File: config.mk
export PLATFORM = ihp-sg13g2
export DESIGN_NAME = emio_gpio_debounce
export DESIGN_NICKNAME = d
export VERILOG_FILES = /design/src/rtl/emio_gpio_debounce.sv
export SDC_FILE = /design/constraint.sdc
export NUM_CORES = 1
export LEC_CHECK = 0
export ABC_AREA = 1
export BUFFER_PORTS_ARGS = -buffer_cell sg13g2_buf_2
export CORE_MARGIN = 25
export CORE_UTILIZATION = 58
export CTS_CLUSTER_DIAMETER = 60
export CTS_CLUSTER_SIZE = 5
export DETAILED_ROUTE_END_ITERATION = 8
export PLACE_DENSITY = 0.76
export SYNTH_ARGS = -nofsm -noshare
export SYNTH_HDL_FRONTEND = slang
export SYNTH_SLANG_ARGS = --single-unit
export TNS_END_PERCENT = 5
File: constraint.sdc
create_clock -name clk -period 1.7 [get_ports clk]
set_input_delay 0.085 -clock clk [delete_from_list [all_inputs] [get_ports clk]]
set_output_delay 0.085 -clock clk [all_outputs]
set_load 0.02 [all_outputs]
File: src/rtl/emio_gpio_debounce.sv
// emio_gpio_debounce: synchronizes and debounces slow board inputs, emits
// one-cycle rise/fall pulses and software-clearable sticky change flags.
// Ports:
//   clk            - single clock, rising edge
//   rstn           - asynchronous active-low reset
//   raw_in         - asynchronous raw pins
//   clr_req        - sticky-clear request (rising edge clears), synchronous to clk
//   db_out         - debounced level
//   rise_pulse     - one-cycle pulse when a db_out bit goes 0->1
//   fall_pulse     - one-cycle pulse when a db_out bit goes 1->0
//   changed_sticky - set on any accepted edge, held until cleared
//   irq            - OR of changed_sticky
module emio_gpio_debounce #(
    parameter int unsigned WIDTH           = 2,
    parameter int unsigned SYNC_STAGES     = 2,
    parameter int unsigned DEBOUNCE_CYCLES = 1000000
) (
    input  logic             clk,
    input  logic             rstn,
    input  logic [WIDTH-1:0] raw_in,
    input  logic             clr_req,
    output logic [WIDTH-1:0] db_out,
    output logic [WIDTH-1:0] rise_pulse,
    output logic [WIDTH-1:0] fall_pulse,
    output logic [WIDTH-1:0] changed_sticky,
    output logic             irq
);

    localparam int unsigned CNT_W = (DEBOUNCE_CYCLES > 1) ? $clog2(DEBOUNCE_CYCLES) : 1;
    localparam logic [CNT_W-1:0] CNT_MAX = CNT_W'(DEBOUNCE_CYCLES - 1);

    logic [WIDTH-1:0] sync_q [SYNC_STAGES];
    logic [WIDTH-1:0] s;
    logic [CNT_W-1:0] cnt_q  [WIDTH];
    logic [CNT_W-1:0] cnt_d  [WIDTH];
    logic [WIDTH-1:0] db_d;
    logic [WIDTH-1:0] rise_d;
    logic [WIDTH-1:0] fall_d;
    logic [WIDTH-1:0] sticky_d;
    logic             clr_d;
    logic             clr_rise;

    // Synchronizer chain; s is the only consumer of raw_in.
    always_ff @(posedge clk or negedge rstn) begin
        if (!rstn) begin
            for (int unsigned k = 0; k < SYNC_STAGES; k++) begin
                sync_q[k] <= '0;
            end
        end else begin
            sync_q[0] <= raw_in;
            for (int unsigned k = 1; k < SYNC_STAGES; k++) begin
                sync_q[k] <= sync_q[k-1];
            end
        end
    end

    assign s        = sync_q[SYNC_STAGES-1];
    assign clr_rise = clr_req & ~clr_d;

    // Per-bit debounce counters, edge pulses and sticky flags (next state).
    always_comb begin
        db_d     = db_out;
        rise_d   = '0;
        fall_d   = '0;
        sticky_d = changed_sticky;
        for (int unsigned i = 0; i < WIDTH; i++) begin
            cnt_d[i] = '0;
            if (s[i] != db_out[i]) begin
                if (cnt_q[i] == CNT_MAX) begin
                    db_d[i]   = s[i];
                    rise_d[i] = s[i];
                    fall_d[i] = ~s[i];
                end else begin
                    cnt_d[i] = cnt_q[i] + CNT_W'(1);
                end
            end
            // A registered pulse sets the flag and outranks a same-cycle clear.
            if (rise_pulse[i] | fall_pulse[i]) begin
                sticky_d[i] = 1'b1;
            end else if (clr_rise) begin
                sticky_d[i] = 1'b0;
            end
        end
    end

    // State register.
    always_ff @(posedge clk or negedge rstn) begin
        if (!rstn) begin
            for (int unsigned i = 0; i < WIDTH; i++) begin
                cnt_q[i] <= '0;
            end
            db_out         <= '0;
            rise_pulse     <= '0;
            fall_pulse     <= '0;
            changed_sticky <= '0;
            clr_d          <= 1'b0;
        end else begin
            for (int unsigned i = 0; i < WIDTH; i++) begin
                cnt_q[i] <= cnt_d[i];
            end
            db_out         <= db_d;
            rise_pulse     <= rise_d;
            fall_pulse     <= fall_d;
            changed_sticky <= sticky_d;
            clr_d          <= clr_req;
        end
    end

    // Pure OR of flops, so no combinational hazard from inputs.
    assign irq = |changed_sticky;

endmodule

==> results of run 1 <==
==> routing by layer <==
metal	share of wire (%)	vias to the layer above	global-route usage, %
Metal3	46	19	7.41
Metal2	53	730	10.9
Metal1	-	948	-
Metal5	0	-	0
Metal4	0.88	0	0
==> cells by family (layout without fill, tap and decap cells) <==
kind of cell              after synthesis  count (layout)  synth area share (%)
AOI/OAI and AO/OA                      11              11                  2.39
xor gates and xnor gates                2               2                 0.695
buffers and inverters                  42              93                  5.56
DFF                                    53              53                  62.1
and+or+nand+nor                       139             139                  29.2
==> power by group through the flow <==
stage,Combinational (µW),Sequential [µW],Clock [µW]
after CTS,48.6,1700,467
after global routing,54.3,1700,510
after global placement,43.7,1720,0
final,47.5,1700,454
after detailed placement,44.1,1720,0
after floorplan,16.3,1720,0
==> per-stage QoR <==
step | cell area, µm² | power (µW) | setup TNS [ns]
global placement | 4420 | 1760 | 0
floorplan | 4180 | 1740 | 0
finish | 4660 | 2200 | 0
detailed placement | 4420 | 1760 | 0
global route | 4660 | 2260 | -0.549
CTS | 4620 | 2210 | 0
==> cell type report <==
cell class | instances | area share [%]
clock buffer | 9 | 2.80
clock inverter | 3 | 0.350
inverter | 40 | 4.67
multi-input combinational | 152 | 29.0
sequential | 53 | 55.7
timing repair buffer | 41 | 7.47
==> cell usage in the layout (no fill, tap or decap), types with 2 or more instances in the layout <==
master / count
nand3_1: 9
nand2_2: 2
a21oi_1: 6
nand2_1: 16
inv_1: 43
xnor2_1: 2
and3_1: 2
nand4_1: 3
o21ai_1: 5
nor3_1: 38
buf_2: 13
nor3_2: 8
dfrbpq_1: 52
dlygate4sd3_1: 3
nor4_1: 2
nor2_1: 52
buf_1: 25
and2_1: 3
buf_4: 9
==> what timing repair did <==
action,CTS,global route
resized for setup,0,1
endpoints found under the setup margin,0,7
hold endpoints to repair,3,0
setup buffers,0,6
hold buffers,3,0
==> sequential cells by signal, summed over array words and instances, names as in the netlist <==
signal          flops
clr_d               1
changed_sticky      2
db_out              2
cnt_q              40
s                   2
fall_pulse          2
rise_pulse          2
sync_q              2
==> path summary, 6_finish.rpt <==
path                            from        end  slack, ns  cells past startpoint
setup / recovery           cnt_q[20]  cnt_q[39]       0.02                     10
hold / removal                  rstn   cnt_q[7]       0.06                      1
setup reg to reg           cnt_q[20]  cnt_q[39]       0.02                     10
hold reg to reg            sync_q[2]       s[0]       0.20                      0
max in group asynchronous       rstn  cnt_q[19]       1.11                      3
min in group clk           sync_q[2]       s[0]       0.20                      0
==> reports/results.ini, run 1 <==
[drt]
first_pass_iters = 4
drc_errors = 0
drt-initial-drc-count = 102
ant_nets = 0
route.metal3.wl_mm = 2.56
wl_metal4_um = 49
vias = 1697
wl_per_cell_um = 18.7
vias_per_cell = 5.69
routedLengthmetal2_mm = 2.96
routed_wirelength_mm = 5.57

[floorplanning]
coreArea_um2 = 6990
die_y_um = 135
dieArea_um2 = 18200
start_util_pct = 59.8
row_count = 22
die_width_um = 135
n_tap_cell = 0
io_pins = 14

[setup_path]
critPathSlowestCell = nand4_1
critPathArrivalTime_ns = 1.79
worst_path_dominant_cell_family = simple AND/OR/NAND/NOR gates
cp_common_cell = nor3_2
cp-end-kind = flip-flop
cpPeakStageDelay_ns = 0.21
critPathRequiredTime_ns = 1.81
cp.buffers_inverters = 0
worstPathCellList = nand2_2, nor3_2, nand4_1, nor3_2, nand3_1, nor3_2, nand3_1, nor3_2, nand3_1, a21oi_1
path_max_fanout = 4
crit_type = flip-flop to flip-flop
worstSetupStartpointType = flip-flop

[place]
port_buffers = 13
dp_slack_ns = 0.0575
hpwl_mm = 4.18
dp.cells = 277
globalplace.congestion = 0.519

[synth]
synth_flop_cell = dfrbpq_1
syn_nets = 252
yosys-top-cells-count = dfrbpq_1 (53), nor2_1 (52), inv_1 (40), nor3_1 (38), nand2_1 (16)
synth_top_area_share_pct = 62.1
synthesis.area_um2 = 4180
yosys.area.top_type = dfrbpq_1
yosysMostFrequentCell = dfrbpq_1
netlist_instances = 247
netlist_top_cells_area = dfrbpq_1 (62%), nor2_1 (9.0%), nor3_1 (8.3%)
avgSynthCellArea_um2 = 16.9
ys_seq_area_share_pct = 62.1
ys_warn_count = 1
synth_cell_types = 20
ys_seq_elements = 53

[clock_tree]
clkLatencyLatePin_ns = 0.23
cts_root_buffer = buf_4
clk_pin_slew_ns = 0.05
cts_sinks = 53
cts_buffer_depth = 2
cts_tree = done
cts_max_level = 3
cts_made_buffers = 9

[layout]
postLayoutCoreUtil_pct = 66.7
stdcell_count = 298
n_fill_cell = 331
drive_gt1_share_pct = 11.4
multi_input_area_um2 = 1350
syn2layout_area_growth_pct = 11.6
nNetsFinal = 302
register_area_um2 = 2600
n_antenna_cell = 0

[grt]
grtUsageTotal_pct = 4.49
antenna_found_initial = 0
grt_pass1_vias = 1690
grt_pass1_wl_mm = 9.27
grt_max_degree = 9
overflow = 0

[timing]
drv_fanout = 0
setup_viol = 0
worst_slew_pin_slew_ns = 0.383
whs_ns = 0.0570
max_freq_mhz = 594
period_minus_slack_ns = 1.68
rsz0062_at_grt = true
setup_ws_ns = 0.0157
drv_slew = 0
skew_ns = 0.00347
min_period_over_period_pct = 99.1
finalHoldViolCount = 0
slew_headroom_pct = 84.7

[worst_hold_path]
hold_path_class = input pin to asynchronous set/reset pin

[power_and_ir_drop]
comb_power_share_pct = 2.2
powerDensity_nw_per_um2 = 472
clkPwrFrac_pct = 20.6
power.leakage_uw = 0.168
power.share.sequential_pct = 77.2
irDropWorstVdd_v = 0.00337
p_int_uw = 1910
switchingPower_uw = 291
sw_frac_of_total_pct = 13.2

[status]
status = finished, final reports clean

[flow_run]
cap_violations = 0

(Power assumes the default switching activity.)
==> run 2: changes to the inputs <==
Settings changed: MAX_ROUTING_LAYER set to Metal4.
==> run 2 against run 1 <==
Against the previous run: clock power barely moved; sequential share of layout area is 0.35 points higher; critical endpoint unchanged; core utilization down 0.42 points; critical path depth did not move; cell count shrank 1.3%; worst setup slack better by 0.031 ns; highest routed layer unchanged; largest power group unchanged; sequential power about the same; count of clock-buffer cells in the layout stayed put; design area fell by 0.62%; global-route usage up 1.7 points; total power about the same; register-to-register slack better by 0.03 ns.
==> reports/results.ini, run 2 (synthesized netlist as in run 1, its figures left out) <==
[status]
status = finished, final reports clean

[timing]
whs_ns = 0.0630  ; +0.00603 ns
slew_headroom_pct = 84.9  ; +0.21 points
worst_slew_pin_slew_ns = 0.378  ; -0.00533 ns
drv_fanout = 0  ; unchanged
setup_viol = 0  ; unchanged
skew_ns = 0.00363  ; +0.000154 ns
min_period_over_period_pct = 97.3  ; -1.8 points
max_freq_mhz = 605  ; +1.9%
finalHoldViolCount = 0  ; unchanged
drv_slew = 0  ; unchanged
period_minus_slack_ns = 1.65  ; -0.0309 ns
rsz0062_at_grt = true

[floorplanning]
row_count = 22  ; unchanged
die_width_um = 135  ; unchanged
start_util_pct = 59.8  ; unchanged
coreArea_um2 = 6990  ; unchanged
dieArea_um2 = 18200  ; unchanged
io_pins = 14  ; unchanged
die_y_um = 135  ; unchanged
n_tap_cell = 0  ; unchanged

[drt]
drc_errors = 0  ; unchanged
ant_nets = 0  ; unchanged
vias_per_cell = 5.66  ; -0.55%
routed_wirelength_mm = 5.44  ; -2.3%
route.metal3.wl_mm = 2.57  ; +0.27%
drt-initial-drc-count = 81  ; -21%
wl_per_cell_um = 18.5  ; -0.97%
routedLengthmetal2_mm = 2.82  ; -4.7%
vias = 1665  ; -1.9%
first_pass_iters = 4  ; unchanged
wl_metal4_um = 55  ; +12%

[setup_path]
reg2reg_depth = 10  ; unchanged
r2r_start = cnt_q[20]
cpPeakStageDelay_ns = 0.21  ; about the same
critPathArrivalTime_ns = 1.76  ; -0.03 ns
cp_common_cell = nor3_2
rrSetupSlack_ns = 0.05  ; +0.03 ns
worstSetupStartpointType = flip-flop
critPathRequiredTime_ns = 1.81  ; about the same
worstPathCellList = nand2_2, nor3_2, nand4_1, nor3_2, nand3_1, nor3_2, nand3_1, nor3_2, nand3_1, a21oi_1
path_max_fanout = 4  ; unchanged
worst_path_dominant_cell_family = simple AND/OR/NAND/NOR gates
crit_type = flip-flop to flip-flop
timing.rr.end = cnt_q[39]
cp-end-kind = flip-flop
cp.buffers_inverters = 0  ; unchanged
critPathSlowestCell = nand4_1

[place]
port_buffers = 13  ; unchanged
post_dp_cell_area_um2 = 4420  ; unchanged
globalplace.congestion = 0.643  ; +24%
hpwl_mm = 4.18  ; unchanged

[power_and_ir_drop]
irDropWorstVdd_v = 0.00334  ; -0.95%
powerDensity_nw_per_um2 = 474  ; +0.58%
power.leakage_uw = 0.169  ; +0.67%
p_total_uw = 2200  ; about the same

[clock_tree]
clkLatencyLatePin_ns = 0.23  ; about the same
cts_max_level = 3  ; unchanged
clk_pin_slew_ns = 0.05  ; about the same
cts_buffer_depth = 2  ; unchanged
cts_made_buffers = 9  ; unchanged
cts_tree = done
cts_root_buffer = buf_4
cts_sinks = 53  ; unchanged

[grt]
grt_max_degree = 9  ; unchanged
grtUsageTotal_pct = 6.19  ; +1.7 points
overflow = 0  ; unchanged
grt_pass1_wl_mm = 9.26  ; about the same
antenna_found_initial = 0  ; unchanged
grt_pass1_vias = 1702  ; +0.71%

[layout]
fin_area_um2 = 4630  ; -0.62%
n_antenna_cell = 0  ; unchanged
multi_input_area_um2 = 1350  ; unchanged
n_fill_cell = 334  ; +0.91%
final_cell_mix = nor2_1 (52), dfrbpq_1 (52), inv_1 (43)
nNetsFinal = 298  ; -1.3%
register_area_um2 = 2600  ; unchanged
largest_register_ffs = 40  ; unchanged
top_register = cnt_q
drive_gt1_share_pct = 11.6  ; +0.16 points
syn2layout_area_growth_pct = 10.9

[worst_hold_path]
hold_path_class = input pin to asynchronous set/reset pin

[flow_run]
cap_violations = 0  ; unchanged

==> run 2: changes by cell type in the layout (fill, tap and decap cells not counted), sizes merged <==
cell | previous run | this run
buf | 47 | 43
==> run 2: worst reg2reg max path: stages (launching register included) <==
cell	delay, ns
dfrbpq_2	0.20
nand2_2	0.07
nor3_2	0.12
nand4_1	0.21
nor3_2	0.12
nand3_1	0.16
nor3_2	0.11
nand3_1	0.18
nor3_2	0.16
nand3_1	0.11
a21oi_1	0.09
==> run 2: how the worst max path moves through the flow <==
stage,cells after the start,startpoint,endpoint
6_report,10,cnt_q[20],cnt_q[39]
3_5_place_dp,10,cnt_q[20],cnt_q[39]
2_1_floorplan,10,cnt_q[0],cnt_q[19]
3_3_place_gp,11,cnt_q[20],cnt_q[39]
5_1_grt,11,cnt_q[20],cnt_q[37]
4_1_cts,10,cnt_q[20],cnt_q[39]
==> run 2: layout make-up <==
type                            instances  share of cell area (%)
Clock buffer                            9                    2.82
Clock inverter                          3                   0.353
Inverter                               40                    4.70
Multi-Input combinational cell        152                    29.1
Sequential cell                        53                    56.1
Timing Repair Buffer                   37                    6.89
==> run 2: where the power goes <==
part	internal, µW	switching (µW)
clock network	200	252
logic	15.0	32.4
registers	1690	5.23
total	1910	290
==> run 2: metrics by stage <==
step / TNS, ns / worst slack (ns) / util (%) / cells
after floorplan: 0 / 0.154 / - / 247
after global placement: 0 / 0.149 / 63.3 / 277
final: 0 / 0.0466 / 66.3 / 294
after CTS: 0 / 0.0407 / 66.1 / 292
after global routing: -0.480 / -0.117 / 66.3 / 294
after detailed placement: 0 / 0.0575 / 63.3 / 277
==> run 2: per-layer routing <==
metal	up-vias	track usage, %	part of all wire, %
Metal4	0	0	1.0
Metal3	16	7.59	47
Metal5	-	-	0
Metal2	709	10.6	52
Metal1	940	-	-
==> run 2: what timing repair did <==
item	CTS	global route
resized for setup	0	1
hold endpoints to repair	3	0
setup buffers	0	2
endpoints found under the setup margin	0	7
hold buffers	3	0
==> run 3: changes to the inputs <==
Settings changed: SETUP_SLACK_MARGIN set to 0.2.
==> run 3 against run 2 <==
Against the previous run: sequential power about the same; via count up 5.8%; die area unchanged; count of clock-buffer cells in the layout unchanged; clock power down 1%; first-iteration DRC count up 23%; largest power group unchanged.
==> reports/results.ini, run 3 (synthesized netlist as in run 1, its figures left out) <==
[clock_tree]
cts_buffer_depth = 2  ; unchanged
clkLatencyLatePin_ns = 0.23  ; about the same
cts_made_buffers = 9  ; unchanged
cts_max_level = 3  ; unchanged
cts_sinks = 53  ; unchanged
cts_root_buffer = buf_4
clk_pin_slew_ns = 0.05  ; about the same
cts_tree = done

[drt]
vias_per_cell = 5.61  ; -0.91%
drc_errors = 0  ; unchanged
wl_metal4_um = 204  ; +270%
top_layer = Metal4
vias = 1762  ; +5.8%
wl_per_cell_um = 19.3  ; +4.2%
route.metal3.wl_mm = 2.60  ; +1.3%
first_pass_iters = 4  ; unchanged
routedLengthmetal2_mm = 3.25  ; +15%
routed_wirelength_mm = 6.06  ; +11%
drt-initial-drc-count = 100  ; +23%
ant_nets = 0  ; unchanged

[layout]
n_antenna_cell = 0  ; unchanged
largest_register_ffs = 40  ; unchanged
nNetsFinal = 318  ; +6.7%
top_register = cnt_q
postLayoutCoreUtil_pct = 69.2  ; +2.9 points
final_common_cell = nor2_1
drive_gt1_share_pct = 16.9  ; +5.3 points
final_cell_mix = nor2_1 (49), dfrbpq_1 (47), inv_1 (40)
fin_area_um2 = 4830  ; +4.3%
syn2layout_area_growth_pct = 15.7

[power_and_ir_drop]
irDropWorstVdd_v = 0.00322  ; -3.6%
powerDensity_nw_per_um2 = 455  ; -4.2%
power.leakage_uw = 0.160  ; -5.6%
p_total_uw = 2200  ; about the same

[setup_path]
path_max_fanout = 7  ; +3
worstSetupStartpointType = flip-flop
cpPeakStageDelay_ns = 0.21  ; about the same
critPathSlowestCell = nor3_2
crit_type = flip-flop to flip-flop
cp_common_cell = nor3_2
worstPathCellList = nand2_2, nor3_2, nand4_1, nor3_2, nand3_1, nor3_2, nand3_1, nor3_2, nand3_1, a21oi_1
cp-end-kind = flip-flop
critPathRequiredTime_ns = 1.81  ; about the same
cp.buffers_inverters = 0  ; unchanged
worst_path_dominant_cell_family = simple AND/OR/NAND/NOR gates
critPathArrivalTime_ns = 1.70  ; -0.06 ns

[timing]
period_minus_slack_ns = 1.60  ; -0.0570 ns
min_period_over_period_pct = 93.9  ; -3.4 points
drv_slew = 0  ; unchanged
drv_fanout = 0  ; unchanged
finalHoldViolCount = 0  ; unchanged
slew_headroom_pct = 88.4  ; +3.4 points
max_freq_mhz = 626  ; +3.6%
worst_slew_pin_slew_ns = 0.292  ; -0.0861 ns
setup_viol = 0  ; unchanged
whs_ns = 0.0841  ; +0.0211 ns
skew_ns = 0.00477  ; +0.00114 ns
rsz0062_at_grt = true
fin_tns_setup_ns = 0  ; unchanged

[floorplanning]
row_count = 22  ; unchanged
die_y_um = 135  ; unchanged
coreArea_um2 = 6990  ; unchanged
dieArea_um2 = 18200  ; unchanged
die_width_um = 135  ; unchanged
n_tap_cell = 0  ; unchanged
start_util_pct = 59.8  ; unchanged
io_pins = 14  ; unchanged

[place]
port_buffers = 13  ; unchanged
globalplace.congestion = 0.634  ; -1.4%
post_dp_cell_area_um2 = 4400  ; -0.49%
hpwl_mm = 4.16  ; -0.61%

[grt]
overflow = 0  ; unchanged
grt_pass1_wl_mm = 9.77  ; +5.5%
grtUsageTotal_pct = 6.67  ; +0.48 points
grt_max_degree = 9  ; unchanged
antenna_found_initial = 0  ; unchanged
grt_pass1_vias = 1759  ; +3.3%

[worst_hold_path]
hold_path_class = input pin to asynchronous set/reset pin

[flow_run]
cap_violations = 0  ; unchanged

[status]
status = finished, final reports clean

==> run 3: changes by cell type in the layout (fill, tap and decap cells not counted), sizes merged <==
cell / before / now
buf: 43 / 63
==> run 3: cell type report <==
cell class	count	area (µm²)
fillers	326	2150
multi-input cells	152	1380
clock buffers	9	131
clock inverters	3	16.3
flip-flops and latches	53	2610
inverters	40	223
repair buffers	57	477
==> run 3: per-stage QoR <==
step | cells | setup slack [ns]
4_1_cts | 310 | 0.103
5_1_grt | 314 | -0.0520
3_3_place_gp | 274 | 0.102
3_5_place_dp | 274 | -0.0344
6_report | 314 | 0.104
2_1_floorplan | 247 | 0.154
==> run 3: worst register-to-register path: stages (launching register included) <==
cell	delay (ns)
dfrbpq_2	0.20
nand2_2	0.06
nor3_2	0.10
nand4_1	0.18
nor3_2	0.12
nand3_1	0.14
nor3_2	0.11
nand3_1	0.15
nor3_2	0.21
nand3_1	0.11
a21oi_1	0.10
==> run 3: timing repair <==
item	CTS	global route
setup endpoints to repair	10	17
hold endpoints to repair	3	0
pin swaps	10	19
hold buffers	3	0
gates resized for setup	2	17
setup buffers	21	4
==> run 3: path summary, 6_finish.rpt <==
kind	slack, ns	cells after the start	end	from
max	0.10	10	cnt_q[19]	cnt_q[0]
min	0.08	1	rise_pulse[1]	rstn
max reg2reg	0.10	10	cnt_q[19]	cnt_q[0]
min reg2reg	0.20	0	s[1]	sync_q[3]
max in group asynchronous	1.08	3	cnt_q[11]	rstn
min in group clk	0.20	0	s[1]	sync_q[3]
==> run 3: routing by layer <==
metal   global-route usage (%)  vias up
Metal3                    7.29       34
Metal1                       -      975
Metal5                       -        -
Metal4                   0.181        0
Metal2                    12.3      753
==> run 3: where the power goes <==
group          switching (µW)  internal (µW)  total [µW]
Sequential               5.11           1690        1700
Combinational            33.7           15.9        49.7
Clock                     247            200         448
